===== src/rtl/tjmono2_rx_eye_scan.sv =====
// Eye-scan calibration sequencer for the TJ-Monopix2 receiver: sweeps every (edge, tap) setting
// and parks the receiver at the centre of the widest error-free run. Optional map: TJMONO2_EYE_SCAN_MAP_EN.
module tjmono2_rx_eye_scan #(
  parameter int SETTLE_CYCLES = 64,
  parameter int LOCK_TIMEOUT  = 4096,
  parameter int TEST_CYCLES   = 65536,
  parameter int CNT_W         = 17
) (
  input  logic        BUS_CLK,
  input  logic        BUS_RST,
  input  logic        START,
  input  logic        RX_READY,
  input  logic        DECODER_ERR,
  output logic        RX_RST,
  output logic [4:0]  CONF_RX_DATA_DLY,
  output logic        CONF_SAMPLING_EDGE,
  output logic        BUSY,
  output logic        DONE,
  output logic        FAIL,
  output logic [4:0]  BEST_DLY,
  output logic        BEST_EDGE,
  output logic [5:0]  EYE_WIDTH
`ifdef TJMONO2_EYE_SCAN_MAP_EN
  , output logic [63:0] EYE_MAP
`endif
);

  typedef enum logic [2:0] {
    ST_IDLE, ST_APPLY, ST_SETTLE, ST_LOCK, ST_TEST, ST_EVAL, ST_FINAL, ST_DONE
  } state_t;

  localparam logic [CNT_W-1:0] SETTLE_LAST = CNT_W'(SETTLE_CYCLES - 1);
  localparam logic [CNT_W-1:0] LOCK_LAST   = CNT_W'(LOCK_TIMEOUT - 1);
  localparam logic [CNT_W-1:0] TEST_LAST   = CNT_W'(TEST_CYCLES - 1);

  state_t           state_q, state_d;
  logic [CNT_W-1:0] cnt_q, cnt_d;
  logic             edge_q, edge_d;
  logic [4:0]       tap_q, tap_d;
  logic             tap_fail_q, tap_fail_d;
  logic [4:0]       cur_start_q, cur_start_d;
  logic [5:0]       cur_len_q, cur_len_d;
  logic [4:0]       run_start_q, run_start_d;
  logic [5:0]       run_len_q, run_len_d;
  logic             run_edge_q, run_edge_d;
  logic             rx_rst_q, rx_rst_d;
  logic [4:0]       conf_dly_q, conf_dly_d;
  logic             conf_edge_q, conf_edge_d;
  logic             busy_q, busy_d;
  logic             done_q, done_d;
  logic             fail_q, fail_d;
  logic [4:0]       best_dly_q, best_dly_d;
  logic             best_edge_q, best_edge_d;
  logic [5:0]       eye_width_q, eye_width_d;
  logic [5:0]       new_len_s;
  logic [4:0]       new_start_s;
`ifdef TJMONO2_EYE_SCAN_MAP_EN
  logic [63:0]      eye_map_q, eye_map_d;
`endif

  always_comb begin
    state_d     = state_q;
    cnt_d       = cnt_q;
    edge_d      = edge_q;
    tap_d       = tap_q;
    tap_fail_d  = tap_fail_q;
    cur_start_d = cur_start_q;
    cur_len_d   = cur_len_q;
    run_start_d = run_start_q;
    run_len_d   = run_len_q;
    run_edge_d  = run_edge_q;
    rx_rst_d    = 1'b0;
    conf_dly_d  = conf_dly_q;
    conf_edge_d = conf_edge_q;
    busy_d      = busy_q;
    done_d      = done_q;
    fail_d      = fail_q;
    best_dly_d  = best_dly_q;
    best_edge_d = best_edge_q;
    eye_width_d = eye_width_q;
    new_len_s   = cur_len_q + 6'd1;
    new_start_s = (cur_len_q == 6'd0) ? tap_q : cur_start_q;
`ifdef TJMONO2_EYE_SCAN_MAP_EN
    eye_map_d   = eye_map_q;
`endif
    case (state_q)
      ST_IDLE, ST_DONE: begin
        if (START) begin
          state_d     = ST_APPLY;
          busy_d      = 1'b1;
          done_d      = 1'b0;
          fail_d      = 1'b0;
          edge_d      = 1'b0;
          tap_d       = 5'd0;
          cur_start_d = 5'd0;
          cur_len_d   = 6'd0;
          run_start_d = 5'd0;
          run_len_d   = 6'd0;
          run_edge_d  = 1'b0;
          rx_rst_d    = 1'b1;
          conf_dly_d  = 5'd0;
          conf_edge_d = 1'b0;
`ifdef TJMONO2_EYE_SCAN_MAP_EN
          eye_map_d   = 64'd0;
`endif
        end else begin
          state_d = state_q;
        end
      end
      ST_APPLY: begin
        state_d = ST_SETTLE;
        cnt_d   = '0;
      end
      ST_SETTLE: begin
        if (cnt_q == SETTLE_LAST) begin
          state_d = ST_LOCK;
          cnt_d   = '0;
        end else begin
          cnt_d = cnt_q + CNT_W'(1);
        end
      end
      ST_LOCK: begin
        if (RX_READY) begin
          state_d    = ST_TEST;
          cnt_d      = '0;
          tap_fail_d = 1'b0;
        end else if (cnt_q == LOCK_LAST) begin
          state_d    = ST_EVAL;
          tap_fail_d = 1'b1;
        end else begin
          cnt_d = cnt_q + CNT_W'(1);
        end
      end
      ST_TEST: begin
        // Losing lock fails the tap and abandons the rest of the window.
        if (DECODER_ERR || !RX_READY) begin
          tap_fail_d = 1'b1;
        end else begin
          tap_fail_d = tap_fail_q;
        end
        if (!RX_READY || cnt_q == TEST_LAST) begin
          state_d = ST_EVAL;
        end else begin
          cnt_d = cnt_q + CNT_W'(1);
        end
      end
      ST_EVAL: begin
        if (!tap_fail_q) begin
          cur_len_d   = new_len_s;
          cur_start_d = new_start_s;
          if (new_len_s > run_len_q) begin
            run_len_d   = new_len_s;
            run_start_d = new_start_s;
            run_edge_d  = edge_q;
          end else begin
            run_len_d = run_len_q;
          end
        end else begin
          cur_len_d = 6'd0;
        end
`ifdef TJMONO2_EYE_SCAN_MAP_EN
        eye_map_d[{edge_q, tap_q}] = ~tap_fail_q;
`endif
        if (tap_q != 5'd31) begin
          state_d     = ST_APPLY;
          tap_d       = tap_q + 5'd1;
          rx_rst_d    = 1'b1;
          conf_dly_d  = tap_q + 5'd1;
          conf_edge_d = edge_q;
        end else if (!edge_q) begin
          // Runs never span the two sampling edges.
          state_d     = ST_APPLY;
          edge_d      = 1'b1;
          tap_d       = 5'd0;
          cur_len_d   = 6'd0;
          rx_rst_d    = 1'b1;
          conf_dly_d  = 5'd0;
          conf_edge_d = 1'b1;
        end else begin
          state_d = ST_FINAL;
        end
      end
      ST_FINAL: begin
        state_d  = ST_DONE;
        rx_rst_d = 1'b1;
        busy_d   = 1'b0;
        done_d   = 1'b1;
        if (run_len_q != 6'd0) begin
          best_dly_d  = run_start_q + 5'((run_len_q - 6'd1) >> 1);
          best_edge_d = run_edge_q;
          eye_width_d = run_len_q;
          fail_d      = 1'b0;
        end else begin
          best_dly_d  = 5'd2;
          best_edge_d = 1'b1;
          eye_width_d = 6'd0;
          fail_d      = 1'b1;
        end
        conf_dly_d  = (run_len_q != 6'd0) ? run_start_q + 5'((run_len_q - 6'd1) >> 1) : 5'd2;
        conf_edge_d = (run_len_q != 6'd0) ? run_edge_q : 1'b1;
      end
      default: begin
        state_d = ST_IDLE;
      end
    endcase
  end

  always_ff @(posedge BUS_CLK) begin
    if (BUS_RST) begin
      state_q     <= ST_IDLE;
      cnt_q       <= '0;
      edge_q      <= 1'b0;
      tap_q       <= 5'd0;
      tap_fail_q  <= 1'b0;
      cur_start_q <= 5'd0;
      cur_len_q   <= 6'd0;
      run_start_q <= 5'd0;
      run_len_q   <= 6'd0;
      run_edge_q  <= 1'b0;
      rx_rst_q    <= 1'b0;
      conf_dly_q  <= 5'd2;
      conf_edge_q <= 1'b1;
      busy_q      <= 1'b0;
      done_q      <= 1'b0;
      fail_q      <= 1'b0;
      best_dly_q  <= 5'd2;
      best_edge_q <= 1'b1;
      eye_width_q <= 6'd0;
`ifdef TJMONO2_EYE_SCAN_MAP_EN
      eye_map_q   <= 64'd0;
`endif
    end else begin
      state_q     <= state_d;
      cnt_q       <= cnt_d;
      edge_q      <= edge_d;
      tap_q       <= tap_d;
      tap_fail_q  <= tap_fail_d;
      cur_start_q <= cur_start_d;
      cur_len_q   <= cur_len_d;
      run_start_q <= run_start_d;
      run_len_q   <= run_len_d;
      run_edge_q  <= run_edge_d;
      rx_rst_q    <= rx_rst_d;
      conf_dly_q  <= conf_dly_d;
      conf_edge_q <= conf_edge_d;
      busy_q      <= busy_d;
      done_q      <= done_d;
      fail_q      <= fail_d;
      best_dly_q  <= best_dly_d;
      best_edge_q <= best_edge_d;
      eye_width_q <= eye_width_d;
`ifdef TJMONO2_EYE_SCAN_MAP_EN
      eye_map_q   <= eye_map_d;
`endif
    end
  end

  assign RX_RST             = rx_rst_q;
  assign CONF_RX_DATA_DLY   = conf_dly_q;
  assign CONF_SAMPLING_EDGE = conf_edge_q;
  assign BUSY               = busy_q;
  assign DONE               = done_q;
  assign FAIL               = fail_q;
  assign BEST_DLY           = best_dly_q;
  assign BEST_EDGE          = best_edge_q;
  assign EYE_WIDTH          = eye_width_q;
`ifdef TJMONO2_EYE_SCAN_MAP_EN
  assign EYE_MAP            = eye_map_q;
`endif

endmodule


===== config.mk =====
export PLATFORM = asap7
export DESIGN_NAME = tjmono2_rx_eye_scan
export DESIGN_NICKNAME = d
export VERILOG_FILES = /design/src/rtl/tjmono2_rx_eye_scan.sv
export SDC_FILE = /design/constraint.sdc
export NUM_CORES = 1
export LEC_CHECK = 0
export ABC_AREA = 1
export BUFFER_PORTS_ARGS = -buffer_cell BUFx2_ASAP7_75t_R
export CAP_MARGIN = 10
export CORE_ASPECT_RATIO = 1.2
export CORE_MARGIN = 2.5
export CORE_UTILIZATION = 30
export CORNER = TC
export CTS_CLUSTER_SIZE = 10
export DETAILED_ROUTE_END_ITERATION = 7
export GPL_TIMING_DRIVEN = 0
export PLACE_DENSITY_LB_ADDON = 0.3
export REMOVE_ABC_BUFFERS = 1
export SLEW_MARGIN = 30
export SYNTH_ARGS = -nofsm -noshare
export SYNTH_HDL_FRONTEND = slang
export SYNTH_SLANG_ARGS = --single-unit

===== constraint.sdc =====
# times in ps, capacitances in fF
create_clock -name BUS_CLK -period 720 [get_ports BUS_CLK]
set_clock_uncertainty 20 [all_clocks]
set_input_delay 72 -clock BUS_CLK [delete_from_list [all_inputs] [get_ports BUS_CLK]]
set_output_delay 72 -clock BUS_CLK [all_outputs]
set_load 0.5 [all_outputs]

### Yosys cells after proc, flatten, opt, wreduce, memory -nomap -nowiden

Index checks and enable logic that the tools add are counted.

* order comparisons: 1
* reduce and logical (&&, ||, !) cells: 22
* eq/ne operators: 22
* add/sub/neg operators: 5
* mux-type cells: 57

Operator list (count)
* $mux W17: 4
* $pmux W17 S4: 1
* $mux W6: 7
* $mux W5: 8
* $pmux W5 S2: 3
* $pmux W6 S2: 2
* $mux W3: 7
* $pmux W3 S7: 1
* $reduce_and A3 Y1: 6
* $add A17 B1 Y17 const B: 1
* $eq A17 B12 Y1 const B: 1
* $eq A17 B16 Y1 const B: 1
* $eq A17 B6 Y1 const B: 1
* $ne A2 B2 Y1 const B: 8
* $mux W1: 15
* $pmux W5 S3: 1
* $eq A3 B3 Y1 const B: 4
* $pmux W1 S2: 6
* $ne A3 B3 Y1 const B: 3
* $reduce_and A4 Y1: 2
* $add A6 B1 Y6 const B: 1
* $eq A3 B2 Y1 const B: 2
* $gt A6 B6 Y1: 1
* $logic_not A6 Y1: 1
* 15 further kinds: 20

* word-level logic and storage cells: 126
* flip-flop bits (word level): 72
* bits of input ports: 5
* output and inout bits: 22

### Depth between registers and ports, before layout

Gate-level depths: netlist (run 1).

* depth after elaboration: 5
* mapped depth: 12

### Worst setup path after synthesis (run 1)

No wires, ideal clock.

* path type: register -> register
* from: register state_q[2]
* to: register run_start_q[4]
* setup slack: 379.1 ps
* arrival: 299.4 ps
* stages on the path, launching flop included: 11
* data required time: 678.5 ps
* cell sequence: DFFHQNx1 -> INVx2 -> AO21x2 -> OA21x2 -> NAND2x2 -> NAND2x2 -> OAI21x1 -> AOI21x1 -> BUFx6f -> NAND2x1 -> AOI21x1

* word-level cells in the longest chain between the ends: 4
* elaborated cells on any way between the ends: 10
* those cells by class: eq/ne: 5; mux: 1; reduce/logical: 4

Ends and longest elaborated chain
* start: declaration: line 36 `state_t state_q, state_d;`
* start signal: assignment: line 233 `state_q <= state_d;`
* $eq A3 B3 Y1 or $logic_not A3 Y1 (tied branches): line 86 `case (state_q)`
* $reduce_or A2 Y1: line 86
* $ne A2 B2 Y1 (no source line) or $reduce_bool A2 Y1 (tied branches)
* $reduce_and A4 Y1 (no source line)
* end signal: assignment: line 240 `run_start_q <= run_start_d;`
* end: declaration: line 43 `logic [4:0] run_start_q, run_start_d;`

Several ways; a longest one is shown, not always the timed one.
A chain may end at the register's enable or synchronous reset.

### Final worst setup path (run 1)

* from: register state_q[1]
* to: register run_edge_q

* word-level cells in the longest chain between the ends: 4
* elaborated cells on any way between the ends: 10
* those cells by class: eq/ne: 5; mux: 1; reduce/logical: 4

Ends and longest elaborated chain
* $eq A3 B3 Y1 or $logic_not A3 Y1 (tied branches): line 86
* $reduce_or A2 Y1: line 86
* $ne A2 B2 Y1 (no source line) or $reduce_bool A2 Y1 (tied branches)
* $reduce_and A4 Y1 (no source line)
* end signal: assignment: line 242 `run_edge_q <= run_edge_d;`
* end: declaration: line 45 `logic run_edge_q, run_edge_d;`

Several ways; a longest one is shown, not always the timed one.

==> impl_metrics.toml, run 1 <==
[yosys]
ys_top_cells_by_count = "93 x INVx1, 73 x NAND2x1, 72 x DFFHQNx1, 62 x AOI21x1, 62 x NOR2x1"
synth_area_per_cell_sq_um = 0.118
synth.cell_area_sq_um = 67.2
synthCells = 571
netlist.area_leader.share = 0.312
async_flop_share = 0
yosysUniqueCellTypes = 33
synth_warnings = 1
synth.most_common_cell = "INVx1"
yosys_register_bits = 72
synth.area.top_cells = "DFFHQNx1 31%, AOI21x1 11%, NAND2x1 9.5%, NOR2x1 8.1%, OAI21x1 6.4%"
synth_ff_type = "DFFHQNx1"
synth_area_leader_cell = "DFFHQNx1"
yosysSeqAreaShare = 0.312

[power_and_ir_drop]
p_int_w = 0.000237
p_sw_w = 0.000142
vdd_drop_max_mv = 1.43
power_density_nw_per_um2 = 5190
power_frac_seq = 0.393
combPwrFrac = 0.352
p_clk_frac = 0.255
swShare = 0.374
total_leakage_power_nw = 66.2
finalPower_w = 0.000379

[clock_tree]
ctsHtreeMaxLevel = 3
hold_buffers = 0
clkLatencyLatePin_ps = 64
clkSinkCount = 72
cts_buffers = 9
clk_pin_slew_ps = 23
cts_resized = 0
cts_root_buf = "BUFx4"
postCtsSetupRepairBufs = 0
cts_tree = "built"
cts_max_path_buffers = 2

[floorplanning]
die_h_microns = 21.4
num_rows = 59
die_width_microns = 18.7
core_area_sq_um = 217
ios = 27
dieArea_sq_um = 399
initial_utilization = 0.310

[worst_setup_path]
cp-start-kind = "flop"
crit_path_max_fanout = 21
timing.rr.start = "state_q[1]$_SDFFE_PP0P_"
crit_required_ps = 748
crit_arrival_ps = 544
endpoint_kind = "flop"
rrSetupSlack_ps = 203
crit_start = "state_q[1]$_SDFFE_PP0P_"
worstSetupPathType = "reg2reg"

[sta]
maxSlewHeadroom = 0.382
max_slew.worst_pin.slew_ps = 198
rsz0062_at_grt = "no"
period_share = 0.717
drv_slew = 0
fmax_mhz = 1940
finalCriticalPeriod_ps = 517
finalHoldViolCount = 0
setup_viol = 0
tns_ps = 0

[routing]
firstDrtPassIters = 3
postRouteAntennaNets = 0
post-route-drc-count = 0
finalWirelength_microns = 1220
avgRoutedWirePerCell_microns = 1.73
drt_iter0_drc = 56
avgViaCountPerCell = 6.11
num_vias = 4331

[job]
max-cap-violations = 0

[final_layout]
multi_input_area_sq_um = 40.0
final_layout_size_suffix_gt1_frac = 0.212
fillers = 1078
diodes = 0
syn2layout_area_growth_pct = 8.68
fin_nets = 593
register_area_sq_um = 21.0

[outcome]
status = "finished clean"

[global_routing]
grt_pass1_vias = 4151
grt_max_degree = 42
grt.overflow.total = 0
grtUsageTotal = 0.0384
grt_pass1_wl_microns = 2020

[hold_path]
hold_start = "START"
min_path_type = "in2reg"

[placed_design]
port_buffers = 26
place.gp.congestion = 0.514
place_hpwl_microns = 933
## cell families after synthesis
logic type      share of synthesized area
buf+inv                            0.0926
xor+xnor                           0.0501
compound gates                      0.256
flops                               0.312
simple gates                        0.281
fa+ha+maj                         0.00802
## flip-flops by register name, summed over array words and instances (netlist names), 3 cells and up
name / cells
state_q: 3
tap_q: 5
BEST_DLY: 5
cur_len_q: 6
run_len_q: 6
cur_start_q: 5
CONF_RX_DATA_DLY: 5
run_start_q: 5
cnt_q: 17
EYE_WIDTH: 6
## final cells by class
type                       instances  area share
inverter                          94      0.0567
multi-input combinational        380       0.548
tap                              118      0.0471
clock inverter                     2     0.00239
sequential                        72       0.287
clock buffer                      14      0.0267
timing repair buffer              29      0.0321
## metrics by stage
stage / instance area (sq um) / cells / util / setup WS, ps / hold WS (ps)
after floorplan: 65.1 / 546 / - / 223 / 30.3
after global placement: 70.5 / 690 / 0.325 / 149 / 31.8
after detailed placement: 70.9 / 693 / 0.327 / 209 / 32.6
after CTS: 73.1 / 709 / 0.337 / 205 / 25.9
after global routing: 73.1 / 709 / 0.337 / 182 / 24.8
final: 73.1 / 709 / 0.337 / 203 / 27.6
## cell usage in the layout, fill, tap and decap left out, types with 3 or more instances in the layout
master    instances
BUFx4             9
AND2x2           23
AND3x1           11
NAND2x1          73
NOR3x1            4
NAND3x1           6
AOI21x1          62
DFFHQNx1         72
BUFx2            26
BUFx6f            3
AND4x1            4
OR3x1             7
OAI21x1          37
OA21x2           18
AO21x1           30
NAND2x2           4
INVx1            92
OA211x2           6
NOR2x1           62
XOR2x2           20
## final timing paths
check | endpoint | cells past startpoint
min | BUSY$_SDFFE_PP0P_ | 3
max reg2reg | run_edge_q$_SDFFE_PP0P_ | 9
min reg2reg | CONF_RX_DATA_DLY[1]$_SDFFE_PP1P_ | 1
max | run_edge_q$_SDFFE_PP0P_ | 9
## routing by layer
metal | track usage | share of wire | wire, microns
M7 | 0 | 0 | 0
M6 | 0 | 0 | 0
M5 | 0.00569 | 0.011 | 13
M4 | 0.0147 | 0.052 | 64
M3 | 0.0789 | 0.50 | 618
M2 | 0.0862 | 0.43 | 527
## worst max-delay path, cell delays in order, from the launching register on
cell and delay [ps]:
DFFHQNx1 68, INVx1 26, OR3x1 98, NAND2x2 74, OAI21x1 41, BUFx6f 36, BUFx6f 23, AOI21x1 65
NAND2x1 23, AOI21x1 16
## power groups by stage
stage	Sequential [W]	Combinational, W	Clock (W)
6_report	0.000149	0.000133	0.0000968
5_1_grt	0.000150	0.000141	0.000103
4_1_cts	0.000149	0.000136	0.0000991
3_5_place_dp	0.000154	0.000135	0
3_3_place_gp	0.000154	0.000129	0
2_1_floorplan	0.000153	0.000109	0
(Power assumes the default switching activity.)
==> inputs of run 2 (changes only) <==
==> constraint.sdc (replaced) <==
# times in ps, capacitances in fF
create_clock -name BUS_CLK -period 470 [get_ports BUS_CLK]
set_clock_uncertainty 20 [all_clocks]
set_input_delay 47 -clock BUS_CLK [delete_from_list [all_inputs] [get_ports BUS_CLK]]
set_output_delay 47 -clock BUS_CLK [all_outputs]
set_load 0.5 [all_outputs]
==> run 2 against run 1 <==
- setup slack worse by 170 ps
- total power increased by 54%
- sequential share of layout area decreased by 0.091 points
- clock power is 53% higher
- non-clock buffer count is 2 higher
- sequential power up 53%
- fmax increased by 20%
- sequential cell count unchanged
- worst hold slack lost 18 ps
- die area stayed put
- critical endpoint is now run_len_q[1]$_SDFFE_PP0P_
- highest routed layer unchanged
==> impl_metrics.toml, run 2 (synthesis results as in run 1) <==
[placed_design]
place.gp.congestion = 0.514
place_hpwl_microns = 933
port_buffers = 26

[global_routing]
grt_pass1_vias = 4153
grt.overflow.total = 0
grtUsageTotal = 0.0384
grt_pass1_wl_microns = 2020
grt_max_degree = 42

[floorplanning]
ios = 27
die_width_microns = 18.7
initial_utilization = 0.310
die_h_microns = 21.4
num_rows = 59
dieArea_sq_um = 399
core_area_sq_um = 217

[final_layout]
final_util = 0.338
largest_reg_flops = 17
syn2layout_area_growth_pct = 9.02
layout_commonest_cell = "INVx1"
final_cell_mix = "92 x INVx1, 73 x NAND2x1, 72 x DFFHQNx1"
fin_nets = 595
fillers = 1081
largest_register = "cnt_q"
diodes = 0
final_layout_size_suffix_gt1_frac = 0.216

[outcome]
status = "finished clean"

[worst_setup_path]
cp-start-kind = "flop"
crit_arrival_ps = 460
worstSetupPathType = "reg2reg"
crit_path_max_fanout = 21
crit_required_ps = 498
endpoint_kind = "flop"

[sta]
finalCriticalPeriod_ps = 432
finalHoldViolCount = 0
maxSlewHeadroom = 0.424
rsz0062_at_grt = "no"
setup_viol = 0
tns_ps = 0
drv_slew = 0
fmax_mhz = 2310
period_share = 0.919
max_slew.worst_pin.slew_ps = 184

[clock_tree]
clkSinkCount = 72
cts_max_path_buffers = 2
cts_tree = "built"
clkLatencyLatePin_ps = 64
cts_buffers = 9
ctsHtreeMaxLevel = 3
cts_root_buf = "BUFx4"
clk_pin_slew_ps = 23

[routing]
post-route-drc-count = 0
avgRoutedWirePerCell_microns = 1.73
avgViaCountPerCell = 6.14
num_vias = 4365
postRouteAntennaNets = 0
drt_iter0_drc = 59
firstDrtPassIters = 2
finalWirelength_microns = 1230

[job]
max-cap-violations = 0

[power_and_ir_drop]
power_density_nw_per_um2 = 7970
power_frac_seq = 0.391
combPwrFrac = 0.355
vdd_drop_max_mv = 2.20
swShare = 0.373
p_clk_frac = 0.254
total_leakage_power_nw = 66.5
p_int_w = 0.000366
p_sw_w = 0.000218

[hold_path]
min_path_type = "in2reg"
run 2: cell types whose count changed in the layout (fill, tap and decap cells not counted):
cell | before | now
OR3x1 | 7 | 6
OR3x2 | 0 | 1
BUFx6f | 3 | 4
BUFx2 | 26 | 27
run 2: per-stage QoR:
stage	hold slack [ps]	power (W)	setup slack [ps]	instances	area, sq um
4_1_cts	0.910	0.000588	3.77	709	73.1
3_5_place_dp	32.6	0.000444	-40.5	693	70.9
2_1_floorplan	21.7	0.000402	-27.3	546	65.1
5_1_grt	7.02	0.000607	22.1	711	73.3
3_3_place_gp	31.8	0.000434	-101	690	70.5
6_report	9.26	0.000584	37.9	711	73.3
run 2: cell type report:
| class | instances | area (sq um) | share of cell area |
|---|---|---|---|
| Clock inverter | 2 | 0.175 | 0.00239 |
| Timing Repair Buffer | 31 | 2.57 | 0.0350 |
| Clock buffer | 14 | 1.95 | 0.0267 |
| Sequential cell | 72 | 21.0 | 0.286 |
| Multi-Input combinational cell | 380 | 40.0 | 0.546 |
| Inverter | 94 | 4.14 | 0.0565 |
| Tap cell | 118 | 3.44 | 0.0469 |
run 2: worst paths after layout:
kind	from	endpoint	slack, ps	depth (start not counted)
worst min-delay path	DECODER_ERR	tap_fail_q$_SDFFE_PP0P_	9	5
worst max register to register	state_q[1]$_SDFFE_PP0P_	run_len_q[1]$_SDFFE_PP0P_	38	10
worst max-delay path	state_q[1]$_SDFFE_PP0P_	run_len_q[1]$_SDFFE_PP0P_	38	10
worst min register to register	CONF_RX_DATA_DLY[1]$_SDFFE_PP1P_	CONF_RX_DATA_DLY[1]$_SDFFE_PP1P_	32	1
run 2: what timing repair did:
item,in CTS,in global routing
resized for setup,1,0
endpoints found under the setup margin,12,12
hold endpoints to repair,0,1
hold buffers,0,1
setup buffers,0,1
run 2: critical path, cell delays in order (launching register included):
cell      delay (ps)
DFFHQNx1          68
INVx1             26
OR3x2             75
NAND2x2           56
OAI21x1           37
BUFx6f            33
BUFx6f            24
AOI21x1           16
BUFx6f            28
NAND2x1           13
AOI21x1           13
run 2: power groups by stage:
| stage | registers (W) | clock network, W | logic (W) |
|---|---|---|---|
| after floorplan | 0.000234 | 0 | 0.000167 |
| after global placement | 0.000236 | 0 | 0.000198 |
| after detailed placement | 0.000236 | 0 | 0.000207 |
| after CTS | 0.000228 | 0.000152 | 0.000208 |
| after global routing | 0.000230 | 0.000158 | 0.000220 |
| final | 0.000228 | 0.000148 | 0.000207 |
run 2: per-layer routing:
metal | vias to the layer above | global-route usage | wire [microns]
M4 | 23 | 0.0147 | 69
M5 | 0 | 0.00569 | 13
M1 | 1834 | - | -
M2 | 2390 | 0.0859 | 518
M3 | 118 | 0.0790 | 625
M6 | 0 | 0 | 0
M7 | - | 0 | 0
==> inputs of run 3 (changes only) <==
--- a/config.mk
+++ b/config.mk
@@ -7,7 +7,7 @@
 export LEC_CHECK = 0
 export ABC_AREA = 1
 export BUFFER_PORTS_ARGS = -buffer_cell BUFx2_ASAP7_75t_R
-export CAP_MARGIN = 10
+export CAP_MARGIN = 5
 export CORE_ASPECT_RATIO = 1.2
 export CORE_MARGIN = 2.5
 export CORE_UTILIZATION = 30
@@ -15,7 +15,7 @@
 export CTS_CLUSTER_SIZE = 10
 export DETAILED_ROUTE_END_ITERATION = 7
 export GPL_TIMING_DRIVEN = 0
-export PLACE_DENSITY_LB_ADDON = 0.3
+export PLACE_DENSITY = 0.57
 export REMOVE_ABC_BUFFERS = 1
 export SLEW_MARGIN = 30
 export SYNTH_ARGS = -nofsm -noshare
==> constraint.sdc (replaced) <==
# times in ps, capacitances in fF
create_clock -name BUS_CLK -period 450 [get_ports BUS_CLK]
set_clock_uncertainty 20 [all_clocks]
set_input_delay 45 -clock BUS_CLK [delete_from_list [all_inputs] [get_ports BUS_CLK]]
set_output_delay 45 -clock BUS_CLK [all_outputs]
set_load 0.5 [all_outputs]
==> run 3 against run 2 <==
- via count up 0.37%
- utilization about the same
- fmax up 5.8%
- combinational power up 4%
- register-to-register slack better by 4 ps
- sequential cell count unchanged
- non-clock buffer count unchanged
- sequential share of layout area about the same
- critical endpoint unchanged
==> impl_metrics.toml, run 3 (synthesis results as in run 1) <==
[final_layout]
final_cell_mix = "92 x INVx1, 73 x NAND2x1, 72 x DFFHQNx1"
final_layout_size_suffix_gt1_frac = 0.216
fin_nets = 595
diodes = 0
fillers = 1058
final_cell_area_sq_um = 73.2
largest_register = "cnt_q"
syn2layout_area_growth_pct = 8.94
largest_reg_flops = 17
layout_commonest_cell = "INVx1"

[clock_tree]
ctsHtreeMaxLevel = 3
cts_root_buf = "BUFx4"
clk_pin_slew_ps = 22
cts_buffers = 9
clkSinkCount = 72
cts_tree = "built"
clkLatencyLatePin_ps = 64
cts_max_path_buffers = 2

[worst_setup_path]
timing.rr.start = "state_q[1]$_SDFFE_PP0P_"
worstReg2RegEnd = "run_len_q[1]$_SDFFE_PP0P_"
crit_chain = "INVx1 -> OR3x2 -> NAND2x2 -> OAI21x1 -> AOI21x1 -> BUFx3 -> NAND2x1 -> AOI21x1"
worstSetupPathType = "reg2reg"
cp-start-kind = "flop"
path_common_cell = "AOI21x1"
crit_path_max_incr_delay_ps = 75
reg2reg_depth = 8
crit_path_max_fanout = 21
endpoint_kind = "flop"
rrSetupSlack_ps = 41
crit_required_ps = 479
slowest_stage = "OR3x2"
crit_arrival_ps = 437

[placed_design]
port_buffers = 26
place_hpwl_microns = 934
placed_area_sq_um = 70.8
place.gp.congestion = 0.513

[sta]
period_share = 0.908
drv_slew = 0
finalHoldViolCount = 0
maxSlewHeadroom = 0.429
rsz0062_at_grt = "no"
tns_ps = 0
fin_hold_ws_ps = 8.40
setup_viol = 0
fmax_mhz = 2450
finalCriticalPeriod_ps = 409
max_slew.worst_pin.slew_ps = 183

[routing]
postRouteAntennaNets = 0
finalWirelength_microns = 1230
num_vias = 4381
avgRoutedWirePerCell_microns = 1.73
firstDrtPassIters = 2
avgViaCountPerCell = 6.16
drt_iter0_drc = 50
post-route-drc-count = 0

[global_routing]
grt_pass1_wl_microns = 2050
grt_pass1_vias = 4270
grtUsageTotal = 0.0390
grt.overflow.total = 0
grt_max_degree = 42

[job]
max-cap-violations = 0

[outcome]
status = "finished clean"

[hold_path]
min_to = "tap_fail_q$_SDFFE_PP0P_"
min_path_type = "in2reg"
min_delay_path_depth = 5
hold_start = "DECODER_ERR"

[floorplanning]
core_area_sq_um = 217
num_rows = 59
initial_utilization = 0.310
dieArea_sq_um = 399
ios = 27
die_width_microns = 18.7
die_h_microns = 21.4

[power_and_ir_drop]
power_density_nw_per_um2 = 8310
total_leakage_power_nw = 66.4
vdd_drop_max_mv = 2.07
## run 3: power breakdown
group          switching, W  internal, W
combinational      0.000140    0.0000758
clock             0.0000697    0.0000849
sequential        0.0000177     0.000221
## run 3: worst max-delay path by stage
stage          slack [ps]                        end                    start  depth (start not counted)
2_1_floorplan         -47    run_edge_q$_SDFFE_PP0P_  state_q[1]$_SDFFE_PP0P_                          7
3_3_place_gp         -118    run_edge_q$_SDFFE_PP0P_  state_q[1]$_SDFFE_PP0P_                          7
3_5_place_dp          -49    run_edge_q$_SDFFE_PP0P_  state_q[1]$_SDFFE_PP0P_                          7
4_1_cts                41  run_len_q[1]$_SDFFE_PP0P_  state_q[1]$_SDFFE_PP0P_                          8
5_1_grt                21  run_len_q[1]$_SDFFE_PP0P_  state_q[1]$_SDFFE_PP0P_                          8
6_report               41  run_len_q[1]$_SDFFE_PP0P_  state_q[1]$_SDFFE_PP0P_                          8
## run 3: worst max-delay path: cells and delay by family (launching register included)
kind | cells | cell delay, ps
buf+inv | 2 | 57
compound gates | 3 | 101
flops | 1 | 68
simple gates | 3 | 142
## run 3: through the flow
step | cells | total power (W) | utilization | setup WS (ps)
finish | 711 | 0.000609 | 0.338 | 41.5
global route | 711 | 0.000633 | 0.338 | 21.5
CTS | 711 | 0.000615 | 0.338 | 40.6
detailed placement | 692 | 0.000460 | 0.327 | -48.6
global placement | 690 | 0.000453 | 0.325 | -118
floorplan | 546 | 0.000420 | - | -47.3
## run 3: repair_timing
action                     in CTS  in global routing
setup endpoints to repair      12                  0
hold buffers                    1                  0
resized for setup               1                  0
setup buffers                   2                  0
hold endpoints to repair        2                  0
## run 3: cell type report
type / instances / area, sq um / share of cell area
tap: 118 / 3.44 / 0.0470
clock inverter: 2 / 0.175 / 0.00239
sequential: 72 / 21.0 / 0.287
multi-input combinational: 380 / 40.0 / 0.546
inverter: 94 / 4.14 / 0.0565
timing repair buffer: 31 / 2.51 / 0.0342
clock buffer: 14 / 1.95 / 0.0267
## run 3: layer usage
metal | up-vias | track usage | wire, microns
M5 | 0 | 0.00539 | 12
M7 | - | 0 | 0
M1 | 1835 | - | -
M2 | 2414 | 0.0842 | 520
M4 | 25 | 0.0154 | 62
M3 | 107 | 0.0830 | 635
M6 | 0 | 0 | 0
